## src/rtl/irb_pkg.sv

```systemverilog
// Shared constants and types for the inverted-residual-block datapath.
// Holds the FMO tile geometry and the read-out stage FSM encoding.
package irb_pkg;

    localparam int PX_W             = 8;
    localparam int FMO_N_ELEM       = 16;
    localparam int FMO_DRAIN_FIFO_D = 4;

    typedef enum logic [1:0] {
        IDLE,
        RUN,
        FLUSH,
        FIN
    } fmo_drain_state_t;

endpackage

```

## src/rtl/fmo_drain_if.sv

```systemverilog
// Pixel output stream of the FMO drain stage.
// valid/ready handshake with last-beat marking.
interface fmo_drain_if
    import irb_pkg::*;
#(
    parameter int W = PX_W
);

    logic         m_valid;
    logic         m_ready;
    logic [W-1:0] m_data;
    logic         m_last;

    modport master (
        output m_valid,
        output m_data,
        output m_last,
        input  m_ready
    );

    modport slave (
        input  m_valid,
        input  m_data,
        input  m_last,
        output m_ready
    );

endinterface

```

## src/rtl/fmo_drain_fifo.sv

```systemverilog
// Small synchronous FIFO buffering drained pixels.
// Head is visible combinationally; count feeds the read credit check.
module fmo_drain_fifo
    import irb_pkg::*;
#(
    parameter int  W  = PX_W,
    parameter int  D  = FMO_DRAIN_FIFO_D,
    localparam int PW = (D > 1) ? $clog2(D) : 1,
    localparam int CW = $clog2(D + 1)
) (
    input  logic          clk,
    input  logic          rst_n,
    input  logic          push,
    input  logic [W-1:0]  wdata,
    input  logic          pop,
    output logic [W-1:0]  rdata,
    output logic [CW-1:0] count,
    output logic          empty
);

    logic [W-1:0]  mem [D];
    logic [PW-1:0] wp;
    logic [PW-1:0] rp;
    logic          do_push;
    logic          do_pop;

    function automatic logic [PW-1:0] inc(input logic [PW-1:0] p);
        return (p == PW'(D - 1)) ? '0 : p + 1'b1;
    endfunction

    assign empty   = (count == '0);
    assign do_push = push && (count != CW'(D));
    assign do_pop  = pop && !empty;
    assign rdata   = mem[rp];

    // pointers and occupancy
    always_ff @(posedge clk or negedge rst_n) begin
        if (!rst_n) begin
            wp    <= '0;
            rp    <= '0;
            count <= '0;
        end else begin
            if (do_push) wp <= inc(wp);
            if (do_pop)  rp <= inc(rp);
            count <= count + CW'(do_push) - CW'(do_pop);
        end
    end

    // storage array, no reset needed: reads are gated by count
    always_ff @(posedge clk) begin
        if (do_push) mem[wp] <= wdata;
    end

endmodule

```

## src/rtl/fmo_drain.sv

```systemverilog
// FMO tile RAM read-out: sweeps addresses, absorbs RAM latency, streams pixels.
// FMO_DRAIN_CLR_EN: zero each location right after it is read.
module fmo_drain
    import irb_pkg::*;
#(
    parameter int PX_W       = irb_pkg::PX_W,
    parameter int FMO_N_ELEM = irb_pkg::FMO_N_ELEM,
    parameter int AW         = $clog2(FMO_N_ELEM + 1)
) (
    input  logic            clk,
    input  logic            rst_n,
    input  logic            start,
    input  logic [AW-1:0]   n_elem,
    output logic [AW-1:0]   ram_addr,
    output logic            ram_write,
    output logic [PX_W-1:0] ram_data,
    input  logic [PX_W-1:0] ram_res,
    fmo_drain_if.master     m,
    output logic            busy,
    output logic            done
);

    localparam int CW = $clog2(FMO_DRAIN_FIFO_D + 1);

    fmo_drain_state_t state;
    fmo_drain_state_t nxt;

    logic [AW-1:0]   n_q;
    logic [AW-1:0]   rd_cnt;
    logic [AW-1:0]   out_cnt;
    logic [AW-1:0]   addr_q;
    logic            tag;
    logic            clr_q;
    logic            issue;
    logic            credit;
    logic            drained;
    logic            pop;
    logic [CW-1:0]   fcnt;
    logic            fempty;
    logic [PX_W-1:0] fhead;

    fmo_drain_fifo #(
        .W (PX_W),
        .D (FMO_DRAIN_FIFO_D)
    ) u_fifo (
        .clk   (clk),
        .rst_n (rst_n),
        .push  (tag),
        .wdata (ram_res),
        .pop   (pop),
        .rdata (fhead),
        .count (fcnt),
        .empty (fempty)
    );

    // a read may only go out if its data is guaranteed a FIFO slot
    assign credit = ({1'b0, fcnt} + {{CW{1'b0}}, tag})
                  < (CW + 1)'(FMO_DRAIN_FIFO_D);
    assign issue  = (state == RUN) && (rd_cnt != n_q)
                  && credit && !clr_q;
    assign pop    = m.m_valid && m.m_ready;

    // exit FLUSH on the edge that pops the final pixel
    assign drained = !tag && !clr_q
                   && (fempty || ((fcnt == CW'(1)) && pop));

    assign ram_addr  = issue ? rd_cnt : addr_q;
    assign ram_data  = '0;
    assign ram_write = clr_q;

    assign m.m_valid = !fempty;
    assign m.m_data  = fempty ? '0 : fhead;
    assign m.m_last  = m.m_valid && (out_cnt == n_q - 1'b1);

    assign busy = (state != IDLE);
    assign done = (state == FIN);

    // state register
    always_ff @(posedge clk or negedge rst_n) begin
        if (!rst_n) state <= IDLE;
        else        state <= nxt;
    end

    // next-state decode
    always_comb begin
        nxt = state;
        unique case (state)
            IDLE:    if (start) nxt = (n_elem == '0) ? FIN : RUN;
            RUN:     if (rd_cnt == n_q) nxt = FLUSH;
            FLUSH:   if (drained) nxt = FIN;
            FIN:     nxt = IDLE;
            default: nxt = IDLE;
        endcase
    end

    // sweep counters, held address and read-tag pipeline
    always_ff @(posedge clk or negedge rst_n) begin
        if (!rst_n) begin
            n_q     <= '0;
            rd_cnt  <= '0;
            out_cnt <= '0;
            addr_q  <= '0;
            tag     <= 1'b0;
        end else begin
            tag <= issue;
            if (state == IDLE && start) begin
                n_q     <= n_elem;
                rd_cnt  <= '0;
                out_cnt <= '0;
            end else begin
                if (issue) begin
                    rd_cnt <= rd_cnt + 1'b1;
                    addr_q <= rd_cnt;
                end
                if (pop) out_cnt <= out_cnt + 1'b1;
            end
        end
    end

`ifdef FMO_DRAIN_CLR_EN
    // clear-write slot follows every read at the same address
    always_ff @(posedge clk or negedge rst_n) begin
        if (!rst_n) clr_q <= 1'b0;
        else        clr_q <= issue;
    end
`else
    assign clr_q = 1'b0;
`endif

endmodule

```

## src/flat_wrapper.sv

```systemverilog
// flat-port wrapper written by rule: the top's interface ports become plain ports
module fmo_drain_flat import irb_pkg::*;
#(
    parameter int PX_W       = irb_pkg::PX_W,
    parameter int FMO_N_ELEM = irb_pkg::FMO_N_ELEM,
    parameter int AW         = $clog2(FMO_N_ELEM + 1)
)
  (clk, rst_n, start, n_elem, ram_addr, ram_write, ram_data, ram_res, busy, done, m_m_valid, m_m_data, m_m_last, m_m_ready);
  fmo_drain_if m_i ();
  input  logic clk;
  input  logic rst_n;
  input  logic start;
  input  logic [AW-1:0] n_elem;
  output logic [AW-1:0] ram_addr;
  output logic ram_write;
  output logic [PX_W-1:0] ram_data;
  input  logic [PX_W-1:0] ram_res;
  output logic busy;
  output logic done;
  output wire logic [$bits(m_i.m_valid)-1:0] m_m_valid;
  output wire logic [$bits(m_i.m_data)-1:0] m_m_data;
  output wire logic [$bits(m_i.m_last)-1:0] m_m_last;
  input wire logic [$bits(m_i.m_ready)-1:0] m_m_ready;
  assign m_m_valid = m_i.m_valid;
  assign m_m_data = m_i.m_data;
  assign m_m_last = m_i.m_last;
  assign m_i.m_ready = m_m_ready;
  fmo_drain #(.PX_W(PX_W), .FMO_N_ELEM(FMO_N_ELEM), .AW(AW)) u_core (.clk(clk), .rst_n(rst_n), .start(start), .n_elem(n_elem), .ram_addr(ram_addr), .ram_write(ram_write), .ram_data(ram_data), .ram_res(ram_res), .m(m_i), .busy(busy), .done(done));
endmodule
```

## config.mk

```make
export PLATFORM = asap7
export DESIGN_NAME = fmo_drain_flat
export DESIGN_NICKNAME = d
export VERILOG_FILES = /design/src/rtl/irb_pkg.sv /design/src/rtl/fmo_drain_if.sv /design/src/rtl/fmo_drain_fifo.sv /design/src/rtl/fmo_drain.sv /design/src/flat_wrapper.sv
export SDC_FILE = /design/constraint.sdc
export NUM_CORES = 1
export LEC_CHECK = 0
export BUFFER_PORTS_ARGS = -buffer_cell BUFx3_ASAP7_75t_R
export CAP_MARGIN = 40
export CORE_UTILIZATION = 45
export CORNER = TC
export DETAILED_ROUTE_END_ITERATION = 12
export PLACE_DENSITY = 0.68
export SLEW_MARGIN = 0
export SYNTH_ARGS = -nofsm -noshare
export SYNTH_HDL_FRONTEND = slang
export SYNTH_SLANG_ARGS = --single-unit
```

## constraint.sdc

```tcl
# times in ps, capacitances in fF
create_clock -name clk -period 331 [get_ports clk]
set_input_delay 16.55 -clock clk [delete_from_list [all_inputs] [get_ports clk]]
set_output_delay 16.55 -clock clk [all_outputs]
set_load 10 [all_outputs]
```

**Yosys cells after proc, flatten, opt, wreduce, memory -nomap -nowiden**

Memory sizes are Yosys's and may differ from the RTL's.
Cells that the tools add are included.

- Memories: 1
- Register bits: 30
- Input port bits: 17
- Memory bits (writable): 32
- Output and inout port bits: 26

Memory list:

| memory | depth | bits a word | read ports | clocked after memory_dff | write ports | RTL line | text |
|---|---|---|---|---|---|---|---|
| u_core.u_fifo.mem | 4 | 8 | 1 | 0 | 1 | fmo_drain_fifo.sv:21 | `logic [W-1:0] mem [D];` |

- Muxes and demuxes: 15
- Equal/unequal tests: 13
- Reduce and logical (&&, ||, !) cells: 19
- $lt $le $gt $ge: 1
- $add $sub $neg: 8

Operators with widths:

| cell | number |
|---|---|
| $mux 5 | 5 |
| $mux 2 | 6 |
| $add 5x1->5 const B | 2 |
| $eq 5x5->1 | 2 |
| $logic_and 1x1->1 | 9 |
| $eq 2x2->1 const B | 4 |
| $mux 8 | 1 |
| $pmux 2 s4 | 1 |
| $reduce_bool 2->1 | 3 |
| $logic_not 5->1 | 1 |
| $ne 5x5->1 | 1 |
| $sub 5x1->5 const B | 1 |
| $add 2x1->2 const B | 2 |
| $add 3x1->4 | 1 |
| $lt 4x3->1 const B | 1 |
| $ne 2x2->1 const B | 2 |
| $add 3x1->3 | 1 |
| $eq 3x1->1 const B | 1 |
| $logic_not 3->1 | 1 |
| $ne 3x3->1 const B | 1 |
| $reduce_and 3->1 | 1 |
| $sub 3x1->3 | 1 |
| $eq 2x1->1 const B | 1 |
| $logic_not 1->1 | 2 |
| 4 further kinds | 5 |

**Longest topological paths before layout**

Gate-level depths: netlist (run 1).

- Depth after elaboration: 8
- Mapped depth: 8
- Gate-level depth less buffers: 7

**Hierarchy**

From an unflattened synthesis (run 1), not the netlist that was laid out.

- Cell total of the unflattened synthesis: 390
- Area, all modules: 52.328 um2

By module, submodules not included:

| module | cells an instance | area an instance (um2) | times used |
|---|---|---|---|
| fmo_drain_fifo | 213 | 28.096 | 1 |
| fmo_drain | 177 | 24.232 | 1 |

**Worst setup path after synthesis (run 1)**

Ideal clock, no wire load.

- Path kind: register to register
- From: register u_core.u_fifo.count[1]
- To: register u_core.u_fifo.count[2]
- Path slack: 4.4 ps
- Cell stages (with the launch flop): 9
- Library setup time: 18.9 ps
- Arrival time: 307.7 ps
- Data required time: 312.1 ps
- Path buffers: 1
- Cell sequence: DFFASRHQNx1 -> BUFx2 -> NAND3x1 -> NAND2x1 -> XNOR2x2 -> AND2x2 -> FAx1 -> XNOR2x2 -> XNOR2x2

- Longest elaborated chain between the ends: 5

RTL lines:

| what | RTL line | text |
|---|---|---|
| from (decl) | fmo_drain_fifo.sv:17 | `output logic [CW-1:0] count,` |
| from (signal assigned) | fmo_drain_fifo.sv:45 | `count <= count + CW'(do_push) - CW'(do_pop);` |
| branches (longest 4 deep; another with $add 3x1->3) | n/a |  |
| $sub 3x1->3 (*) | fmo_drain_fifo.sv:45 |  |

Mark *: on every way between the ends.
A chain may end at the register's enable or synchronous reset.

**Worst setup path in the final report (run 1)**

- From: register u_core.n_q[3]
- To: output ram_addr[3]

- Longest elaborated chain between the ends: 4

RTL lines:

| what | RTL line | text |
|---|---|---|
| from (decl) | fmo_drain.sv:28 | `logic [AW-1:0] n_q;` |
| from (signal assigned) | fmo_drain.sv:107 | `n_q <= n_elem;` |
| $ne 5x5->1 | fmo_drain.sv:59 | `assign issue = (state == RUN) && (rd_cnt != n_q)` |
| $logic_and 1x1->1 | fmo_drain.sv:59 |  |
| $logic_and 1x1->1 | fmo_drain.sv:60 | `&& credit && !clr_q;` |
| $mux 5 | fmo_drain.sv:67 | `assign ram_addr = issue ? rd_cnt : addr_q;` |
| to (decl) | flat_wrapper.sv:14 | `output logic [AW-1:0] ram_addr;` |

No other way between the ends.

==> out/qor.txt, run 1 <==
Outcome: finished with violations
Failing checks: negative setup slack
I/O Buffers: 33
Worst slew margin: 54.1%
Most common cell in the netlist: NAND2x1
Vias in the first global route: 3190
Main combinational cell family by area after synthesis: simple AND/OR/NAND/NOR gates
Final slew viol count: 0
Die Y: 12.5 µm
Post-Syn Instances: 366
Worst Clk Skew: 7.16 ps
H-tree levels: 3
Share of cells above drive strength 1: 43.7%
Min-Delay Path Class: input port to flop
M2 WL: 342 µm
Total CTS buffers: 9
Setup repair after global routing missed its margin: yes
Compound-Gate Fraction of Synth Area: 19.1%
Root Buffer: BUFx2
Area share of fa/ha/maj cells after synthesis: 0.414%
GRT Util Overall: 7.15%
Drt via density: 6.02
Die X: 12.5 µm
P_leak: 0.0457 µW
DRT antenna net count: 0
Fill cell total of the finished layout: 585
Register Area: 20.7 µm²
Clock latency on the worst-skew pair: 64 ps
Post-synthesis xor/xnor area fraction: 7.57%
Max incr delay on CP: 72 ps
Synth-to-Final Area Change: 22.5%
Top cell by count, worst path: BUFx6f
Crit Path Category: flop to output port
CP delay by family, top: flip-flops
Simple-Gate Fraction of Synth Area: 21.2%
M4 Routed Length: 62 µm
Post-route setup slack: -18.0 ps
Area of the multi-input gates: 24.1 µm²
Synth Cell Area: 49.3 µm²
Crit path cell chain: XNOR2x1, AND4x2, AOI211x1, BUFx6f, NAND2x2, OA21x2, BUFx6f
CTS Buffer Depth: 2
1st-iter DRT viols: 55
M3 Wirelength: 430 µm
DR WL/cell: 1.55 µm
Post-synth top cells: NAND2x1, INVx1, OA21x2
Fmax: 2870 MHz
CP max FO: 8
PD cells: 26600 nW/µm²
Layout Nets: 498
Final hold vios: 0
Min Clock Period, post-route: 349 ps
Setup slack at placement: 18.1 ps
Asr flop ratio synth: 48.4%
Synth Warn #: 1
Clk sink count: 62
Gr ovfl total: 0
R2R setup slack: 8 ps
Clk slew on worst S/H paths: 36 ps
Final Cycle Share: 105%
First-pass GRT wire length: 1410 µm
Worst EP required: 314 ps
Setup crit start kind: flop
Dominant synthesized flop cell: DFFHQNx1
Die area: 155 µm²
# diodes: 0
Max-cap violations: 0
Vias: 3376
DRC: 0
Largest net degree at the start of global routing: 34
Total Power: 1610 µW
Worst VDD drop: 11100 µV
Yosys top cell area share: 23.1%
Netlist cell types: 34
First drt pass iteration count: 4
HPWL after detailed placement: 576 µm
# rows: 38
Core footprint: 107 µm²
Critical path buffers and inverters: 2
CP Data Arrival Time: 332 ps
Worst Setup End Kind: output port
CP max-delay cell: DFFASRHQNx1
Worst Max-Slew Pin Slew: 147 ps
Ports: 43
Seq/Total Area, Yosys: 42.0%
Synth area leader: DFFASRHQNx1
Ranking of synthesized cells by area: DFFASRHQNx1, DFFHQNx1, NAND2x1, OA21x2, XNOR2x2
Final GP Congestion: 0.537
Post-synthesis average cell area: 0.135 µm²
Fin Setup TNS: -99.5 ps
Routed WL: 869 µm
Synth Register Bits: 62
Final setup vio count: 6
CTS tree: built
Initial core utilization: 46.1%
## where the power goes
| part | internal (µW) | switching (µW) | total, µW |
|---|---|---|---|
| Sequential | 395 | 98.9 | 494 |
| Clock | 43.0 | 85.6 | 129 |
| Combinational | 482 | 502 | 983 |
| Total | 920 | 686 | 1610 |
## final timing paths
path,depth (start not counted),end,from
worst max-delay path,7,ram_addr[3],u_core.n_q[3]$_DFFE_PN0P_
worst min register to register,2,u_core.u_fifo.mem[3][4]$_DFFE_PP_,u_core.u_fifo.mem[3][4]$_DFFE_PP_
max in group asynchronous,4,u_core.u_fifo.count[2]$_DFF_PN0_,rst_n
min in group asynchronous,4,u_core.out_cnt[4]$_DFFE_PN0P_,rst_n
worst min-delay path,4,u_core.u_fifo.mem[1][5]$_DFFE_PP_,ram_res[5]
worst max register to register,8,u_core.u_fifo.count[2]$_DFF_PN0_,u_core.u_fifo.count[0]$_DFF_PN0_
## final cells by class
class                   instances  area share, %
multi-input cells             228           39.9
flip-flops and latches         62           34.3
repair buffers                102           14.5
well taps                      76           3.67
tie cells                      39           2.82
inverters                      38           2.75
clock buffers                  11           1.40
clock inverters                 5          0.700
## layout by cell type, fill, tap and decap left out, types with 4 or more instances in the layout
master / Yosys / layout
BUFx3: 4 / 56
BUFx2: 27 / 49
NAND2x1: 51 / 46
INVx1: 38 / 38
OA21x2: 37 / 37
DFFHQNx1: 32 / 32
DFFASRHQNx1: 30 / 30
TIEHIx1: 1 / 30
AO21x1: 25 / 25
NOR2x1: 23 / 23
OA211x2: 19 / 19
XNOR2x2: 16 / 16
AND3x1: 14 / 14
TIELOx1: 1 / 9
BUFx6f: 5 / 7
OR3x1: 6 / 6
AND2x2: 6 / 6
NAND2x2: 0 / 5
XOR2x2: 4 / 4
## worst register-to-register path: cells and delay by family (launching register included)
kind / cells / stage delay, ps
xor gates and xnor gates: 3 / 109
DFF: 1 / 70
and+or+nand+nor: 2 / 41
AOI/OAI and AO/OA: 1 / 34
buffers and inverters: 1 / 29
adders and majority gates: 1 / 22
## flip-flops by register name (all words and copies together), names as in the netlist
signal               count
u_core.addr_q            5
u_core.n_q               5
u_core.out_cnt           5
u_core.rd_cnt            5
u_core.state             2
u_core.tag               1
u_core.u_fifo.count      3
u_core.u_fifo.mem       32
u_core.u_fifo.rp         2
u_core.u_fifo.wp         2
## per-stage QoR
stage | cell area (µm²) | utilization (%) | cells | hold WS [ps]
2_1_floorplan | 50.9 | - | 403 | -4.61
3_3_place_gp | 54.7 | 51.2 | 496 | 31.3
3_5_place_dp | 54.7 | 51.2 | 496 | 31.8
4_1_cts | 59.6 | 55.8 | 553 | 1.13
5_1_grt | 60.4 | 56.5 | 561 | 0.216
6_report | 60.4 | 56.5 | 561 | 5.31
## per-layer routing
layer / global-route usage, % / part of all wire, %
M2: 15.7 / 39
M3: 14.1 / 49
M4: 2.46 / 7.1
M5: 2.87 / 3.8
M6: 0 / 0
M7: 0 / 0
## timing repair
action / in CTS / in global routing
setup buffers: 9 / 1
cloned: 1 / 0
endpoints found under the setup margin: 6 / 6
resized for setup: 16 / 3
endpoints found under the hold margin: 70 / 13
hold buffers: 31 / 7
pin swaps: 6 / 1
## cell families after synthesis
family / after synthesis
simple gates: 115
buf+inv: 74
xor+xnor: 23
flops: 62
fa+ha+maj: 1
compound gates: 89
other cells: 2
No activity file was read; power rests on OpenSTA's default activity.
==> run 2, diff against run 1 <==
- ABC_AREA: unset -> 1
- CORE_ASPECT_RATIO: unset -> 1.4
- HOLD_SLACK_MARGIN: unset -> 12.0
==> run 2 against run 1 <==
Compared with the run above:
- the flow still finishes with violations (negative setup slack)
- die area about the same
- critical path depth increased by 1
- area after synthesis decreased by 0.41%
- combinational power about the same
- via count increased by 3.7%
- critical endpoint is now ram_addr[2]
==> out/qor.txt, run 2 <==
Outcome: finished with violations
Failing checks: negative setup slack
CP max FO: 5 (-3)
Final Instance Count excl. Fillers: 596 (+6.2%)
Synth Register Bits: 62 (unchanged)
CP Data Arrival Time: 318 ps (-14 ps)
P_leak: 0.0499 µW (+9.2%)
Final GP Congestion: 0.540 (+0.50%)
Worst Setup End Kind: output port
HPWL after detailed placement: 645 µm (+12%)
Gr ovfl total: 0 (unchanged)
Crit Path Category: flop to output port
Commonest non-fill, non-tap cell in the layout: AO21x1
Final slew viol count: 0 (unchanged)
Synth Warn #: 1 (unchanged)
Switching share of power: 42.3% (-0.42 points)
First-pass GRT wire length: 1500 µm (+6.7%)
M2 WL: 339 µm (-0.88%)
DRC: 0 (unchanged)
Clk slew on worst S/H paths: 23 ps (-13 ps)
Placed Cells: 514 (+3.6%)
Synth area leader: DFFASRHQNx1
Routed WL: 943 µm (+8.5%)
Clk sink count: 62 (unchanged)
First drt pass iteration count: 3 (-1)
# rows: 45 (+18%)
WHS: 14.3 ps (+8.98 ps)
Initial core utilization: 46.2% (+0.086 points)
Die area: 155 µm² (about the same)
1st-iter DRT viols: 47 (-15%)
Worst Max-Slew Pin Slew: 140 ps (-7.11 ps)
Final hold vios: 0 (unchanged)
CTS Buffer Depth: 2 (unchanged)
Ranking of synthesized cells by area: DFFASRHQNx1, DFFHQNx1, AO21x1, NOR2x1, XOR2x2
Clock latency on the worst-skew pair: 62 ps (-2 ps)
CTS tree: built
Number of flip-flops in the largest register: 32 (unchanged)
Min Clock Period, post-route: 334 ps (-14.5 ps)
Comb pwr share: 59.5% (-1.7 points)
DRT antenna net count: 0 (unchanged)
Post-Place Cell Area: 55.3 µm² (+1.1%)
Worst Clk Skew: 3.69 ps (-3.47 ps)
H-tree levels: 3 (unchanged)
Asr flop ratio synth: 48.4% (unchanged)
Vias: 3502 (+3.7%)
Reg power frac: 27.6% (-3.2 points)
# diodes: 0 (unchanged)
M4 Routed Length: 59 µm (-4.8%)
Setup crit start kind: flop
Yosys top cell area share: 23.2% (+0.096 points)
Total CTS buffers: 9 (unchanged)
Dominant synthesized flop cell: DFFHQNx1
Final Cell Area: 63.2 µm² (+4.7%)
Core footprint: 106 µm² (-0.60%)
Post-Route Utilization: 59.5% (+3.0 points)
Worst slew margin: 56.3% (+2.2 points)
Layout Nets: 519 (+4.2%)
Synth-to-Final Area Change: 28.9%
Post-synth top cells: AO21x1, NOR2x1, DFFHQNx1
DR WL/cell: 1.58 µm (+2.1%)
Min-Delay Path Class: input port to flop
GRT Util Overall: 7.64% (+0.49 points)
I/O Buffers: 33 (unchanged)
Root Buffer: BUFx4
Reg with most FFs: u_core.u_fifo.mem
Die X: 10.8 µm (-13%)
Post-route setup slack: -3.49 ps (+14.5 ps)
Synth Cell Area: 49.1 µm² (-0.41%)
Worst VDD drop: 5720 µV (-48%)
Most common cell in the netlist: AO21x1
Worst EP required: 314 ps (about the same)
Share of cells above drive strength 1: 33.2% (-11 points)
Post-Syn Instances: 362 (-1.1%)
Psw: 721 µW (+5.1%)
Drt via density: 5.88 (-2.4%)
Fmax: 2990 MHz (+4.3%)
Final Cycle Share: 101% (-4.4 points)
Largest net degree at the start of global routing: 31 (-8.8%)
Setup repair after global routing missed its margin: yes
Netlist cell types: 28 (-18%)
Pint: 983 µW (+6.9%)
PD cells: 26900 nW/µm² (+1.3%)
Vias in the first global route: 3283 (+2.9%)
M3 Wirelength: 511 µm (+19%)
Post-synthesis average cell area: 0.136 µm² (+0.69%)
Clock share of power: 12.9% (+4.9 points)
Die Y: 14.4 µm (+15%)
Max-cap violations: 0 (unchanged)
Seq/Total Area, Yosys: 42.2% (+0.17 points)
Final setup vio count: 4 (-2)
Ports: 43 (unchanged)
Setup slack at placement: 45.8 ps (+27.7 ps)
Commonest non-fill, non-tap cells in the layout: AO21x1, BUFx3, NOR2x1, BUFx2, DFFHQNx1
==> run 2: changes by cell type in the layout (fill, tap and decap cells not counted), sizes merged, moves of 5 or more <==
cell and delta:
OAI21 +14, BUF +15, XNOR2 -11, AO21 +53
OA211 -19, AND2 -5, XOR2 +13, INV -13
AOI21 +12, NOR2 +37, NAND2 -26, OA21 -32
==> run 2: kinds of logic after synthesis <==
logic type / Yosys count / share of synthesized area [%]
AO/OA/AOI/OAI: 113 / 22.1
XOR/XNOR: 25 / 8.17
adder cells (fa/ha/maj): 1 / 0.416
buffers and inverters: 52 / 7.46
flip-flops: 62 / 42.2
other: 2 / 0.178
AND/OR/NAND/NOR: 107 / 19.5
==> run 2: cell type report <==
| class | instances | area [µm²] |
|---|---|---|
| tap | 90 | 2.62 |
| multi-input combinational | 247 | 24.8 |
| clock buffer | 12 | 2.00 |
| inverter | 26 | 1.20 |
| clock inverter | 4 | 0.365 |
| timing repair buffer | 116 | 9.83 |
| fill | 590 | 43.0 |
| sequential | 62 | 20.7 |
| tie | 39 | 1.71 |
==> run 2: power by group through the flow <==
stage / Sequential (µW) / Clock (µW) / Combinational (µW)
2_1_floorplan: 477 / 0 / 784
5_1_grt: 477 / 229 / 1060
3_3_place_gp: 479 / 0 / 914
6_report: 470 / 220 / 1010
3_5_place_dp: 481 / 0 / 919
4_1_cts: 470 / 221 / 987
==> run 2: stage by stage <==
stage                     setup TNS, ps  power [µW]
after floorplan                       0        1260
after global placement                0        1390
after detailed placement              0        1400
after CTS                         -25.9        1680
after global routing              -84.4        1760
final                             -6.71        1700
==> run 2: layer usage <==
layer,global-route usage [%],part of all wire [%]
M2,15.3,36
M3,16.4,54
M4,1.99,6.3
M5,3.31,3.4
M6,0,0
M7,0,0
==> run 2: worst max-delay path: stages (launching register included) <==
cell,delay [ps]
DFFASRHQNx1,69
XOR2x2,34
NOR2x1,11
NAND2x1,12
OAI21x1,28
NOR2x2,27
BUFx3,30
OAI21x1,16
BUFx6f,26
==> run 2: path summary, 6_finish.rpt <==
kind | slack [ps] | start | endpoint | cells after the start
worst max-delay path | -3 | u_core.n_q[2]$_DFFE_PN0P_ | ram_addr[2] | 8
worst min-delay path | 14 | start | u_core.state[0]$_DFFE_PN0P_ | 5
worst max register to register | 40 | u_core.state[0]$_DFFE_PN0P_ | u_core.n_q[3]$_DFFE_PN0P_ | 6
worst min register to register | 60 | u_core.addr_q[2]$_DFFE_PN0N_ | u_core.addr_q[2]$_DFFE_PN0N_ | 1
max in group asynchronous | 278 | rst_n | u_core.u_fifo.wp[1]$_DFFE_PN0P_ | 4
min in group asynchronous | 16 | rst_n | u_core.addr_q[3]$_DFFE_PN0N_ | 4
==> run 2: repair_timing <==
action | CTS | global route
pin swaps | 1 | 2
gates cloned | 1 | 0
hold buffers | 50 | 0
resized for setup | 13 | 3
setup endpoints to repair | 6 | 6
setup buffers | 5 | 10
hold endpoints to repair | 67 | 0
==> run 3, diff against run 2 <==
- ABC_AREA: 1 -> unset
==> run 3 against run 2 <==
Compared with the run above:
- the run still ends with negative setup slack unresolved
- core utilization decreased by 1.5 points
- die area increased by 0.35%
- first-iteration DRC count decreased by 2.1%
- final area decreased by 1.9%
- global-route usage about the same
- total power decreased by 2.8%
- clock power decreased by 30%
==> out/qor.txt, run 3 (synthesis gave the netlist of run 1 again) <==
CP delay by family, top: compound AO/OA/AOI/OAI gates
HPWL after detailed placement: 603 µm (-6.5%)
Root Buffer: BUFx4
First drt pass iteration count: 4 (+1)
Initial core utilization: 46.1% (-0.092 points)
P_leak: 0.0472 µW (-5.4%)
Number of flip-flops in the largest register: 32 (unchanged)
Critical path buffers and inverters: 2 (unchanged)
I/O Buffers: 33 (unchanged)
Setup crit start kind: flop
CP max FO: 3 (-2)
Die Y: 14.4 µm (+0.18%)
DRT antenna net count: 0 (unchanged)
R2R setup slack: 19 ps (-21 ps)
Crit path cell chain: BUFx3, XNOR2x2, OA211x2, AO21x1, AO21x1, OA211x2, BUFx6f
Min Clock Period, post-route: 348 ps (+13.2 ps)
1st-iter DRT viols: 46 (-2.1%)
Final slew viol count: 0 (unchanged)
Gr ovfl total: 0 (unchanged)
Final Instance Count excl. Fillers: 589 (-1.2%)
DRC: 0 (unchanged)
First-pass GRT wire length: 1550 µm (+3.5%)
Commonest non-fill, non-tap cells in the layout: BUFx3, BUFx2, NAND2x1, INVx1, OA21x2
# diodes: 0 (unchanged)
Hold Path Origin: m_m_ready
Share of cells above drive strength 1: 45.1% (+12 points)
Total CTS buffers: 9 (unchanged)
Worst reg2reg startpoint: u_core.u_fifo.count[1]$_DFF_PN0_
Ports: 43 (unchanged)
Final Cycle Share: 105% (+4.0 points)
Vias: 3443 (-1.7%)
CTS Buffer Depth: 2 (unchanged)
Max-cap violations: 0 (unchanged)
Min-Delay Path Class: input port to flop
Worst Setup End Kind: output port
Vias in the first global route: 3347 (+1.9%)
Worst EP required: 314 ps (about the same)
Worst Clk Skew: 4.57 ps (+0.875 ps)
Clk sink count: 62 (unchanged)
PD cells: 26700 nW/µm² (-0.97%)
Final hold vios: 0 (unchanged)
Worst VDD drop: 6740 µV (+18%)
Placed Cells: 510 (-0.78%)
Setup slack at placement: 18.0 ps (-27.8 ps)
Fmax: 2880 MHz (-3.8%)
Setup repair after global routing missed its margin: yes
GRT Util Overall: 7.62% (-0.019 points)
Largest net degree at the start of global routing: 34 (+9.7%)
Post-route setup slack: -16.7 ps (-13.2 ps)
Layout Nets: 512 (-1.3%)
H-tree levels: 3 (unchanged)
Worst Max-Slew Pin Slew: 150 ps (+10.6 ps)
CTS tree: built
Clock latency on the worst-skew pair: 62 ps (about the same)
Outcome: finished with violations
Critical Path Source: u_core.n_q[4]$_DFFE_PN0P_
Die area: 156 µm² (+0.35%)
Final setup vio count: 6 (+2)
Clk slew on worst S/H paths: 20 ps (-3 ps)
DR WL/cell: 1.56 µm (-1.6%)
Final GP Congestion: 0.542 (+0.41%)
Drt via density: 5.85 (-0.52%)
Worst slew margin: 53.0% (-3.3 points)
Synth-to-Final Area Change: 25.9%
Failing checks: negative setup slack
Reg with most FFs: u_core.u_fifo.mem
Commonest non-fill, non-tap cell in the layout: BUFx3
# rows: 45 (unchanged)
Total Power: 1660 µW (-2.8%)
Core footprint: 107 µm² (+0.62%)
CP max-delay cell: DFFASRHQNx1
Max incr delay on CP: 66 ps (-2 ps)
CP Data Arrival Time: 331 ps (+13 ps)
Die X: 10.8 µm (+0.17%)
Crit Path Category: flop to output port
Routed WL: 917 µm (-2.8%)
## run 3: routing by layer
layer | GRT usage, % | up-vias | wire length (µm)
M3 | 16.8 | 158 | 503
M7 | 0 | - | 0
M2 | 15.3 | 1868 | 332
M6 | 0 | 0 | 0
M4 | 2.42 | 25 | 57
M1 | - | 1392 | -
M5 | 2.32 | 0 | 24
## run 3: tightest hold or removal path, stage by stage
cell     delay (ps)
BUFx2            15
BUFx3            18
AND3x1           17
XNOR2x2          25
## run 3: metrics by stage
step           utilization (%)  setup TNS [ps]  hold WS (ps)  instance area (µm²)
2_1_floorplan                -               0         -4.61                 50.9
3_5_place_dp              51.5               0          31.7                 55.1
3_3_place_gp              51.5               0          31.6                 55.1
6_report                  58.0           -53.7          15.9                 62.1
4_1_cts                   57.2           -72.8          12.5                 61.1
5_1_grt                   58.0            -126          13.1                 62.1
## run 3: layout make-up
type / count / area [µm²]
multi-input combinational: 228 / 24.0
tie: 39 / 1.71
clock inverter: 1 / 0.0729
timing repair buffer: 116 / 9.78
tap: 90 / 2.62
inverter: 38 / 1.66
clock buffer: 15 / 1.50
sequential: 62 / 20.7
fill: 592 / 44.9
## run 3: repair_timing
| action | in CTS | in global routing |
|---|---|---|
| cloned | 1 | 0 |
| endpoints found under the hold margin | 70 | 4 |
| resized for setup | 13 | 3 |
| setup buffers | 6 | 8 |
| setup endpoints to repair | 6 | 6 |
| pin swaps | 4 | 3 |
| hold buffers | 47 | 1 |
## run 3: power by group
part / internal [µW] / leakage [µW] / switching [µW]
clock: 77.2 / 0.00180 / 76.0
sequential: 397 / 0.0124 / 98.9
combinational: 501 / 0.0330 / 506
total: 975 / 0.0472 / 681
## run 3: path summary, 6_finish.rpt
kind                                                     end  cells after the start
setup / recovery                                    m_m_last                      7
max in group asynchronous      u_core.out_cnt[2]$_DFFE_PN0P_                      4
hold / removal               u_core.u_fifo.rp[1]$_DFFE_PN0P_                      4
min in group asynchronous          u_core.n_q[3]$_DFFE_PN0P_                      4
hold reg to reg            u_core.u_fifo.mem[2][7]$_DFFE_PP_                      2
setup reg to reg            u_core.u_fifo.count[2]$_DFF_PN0_                      8
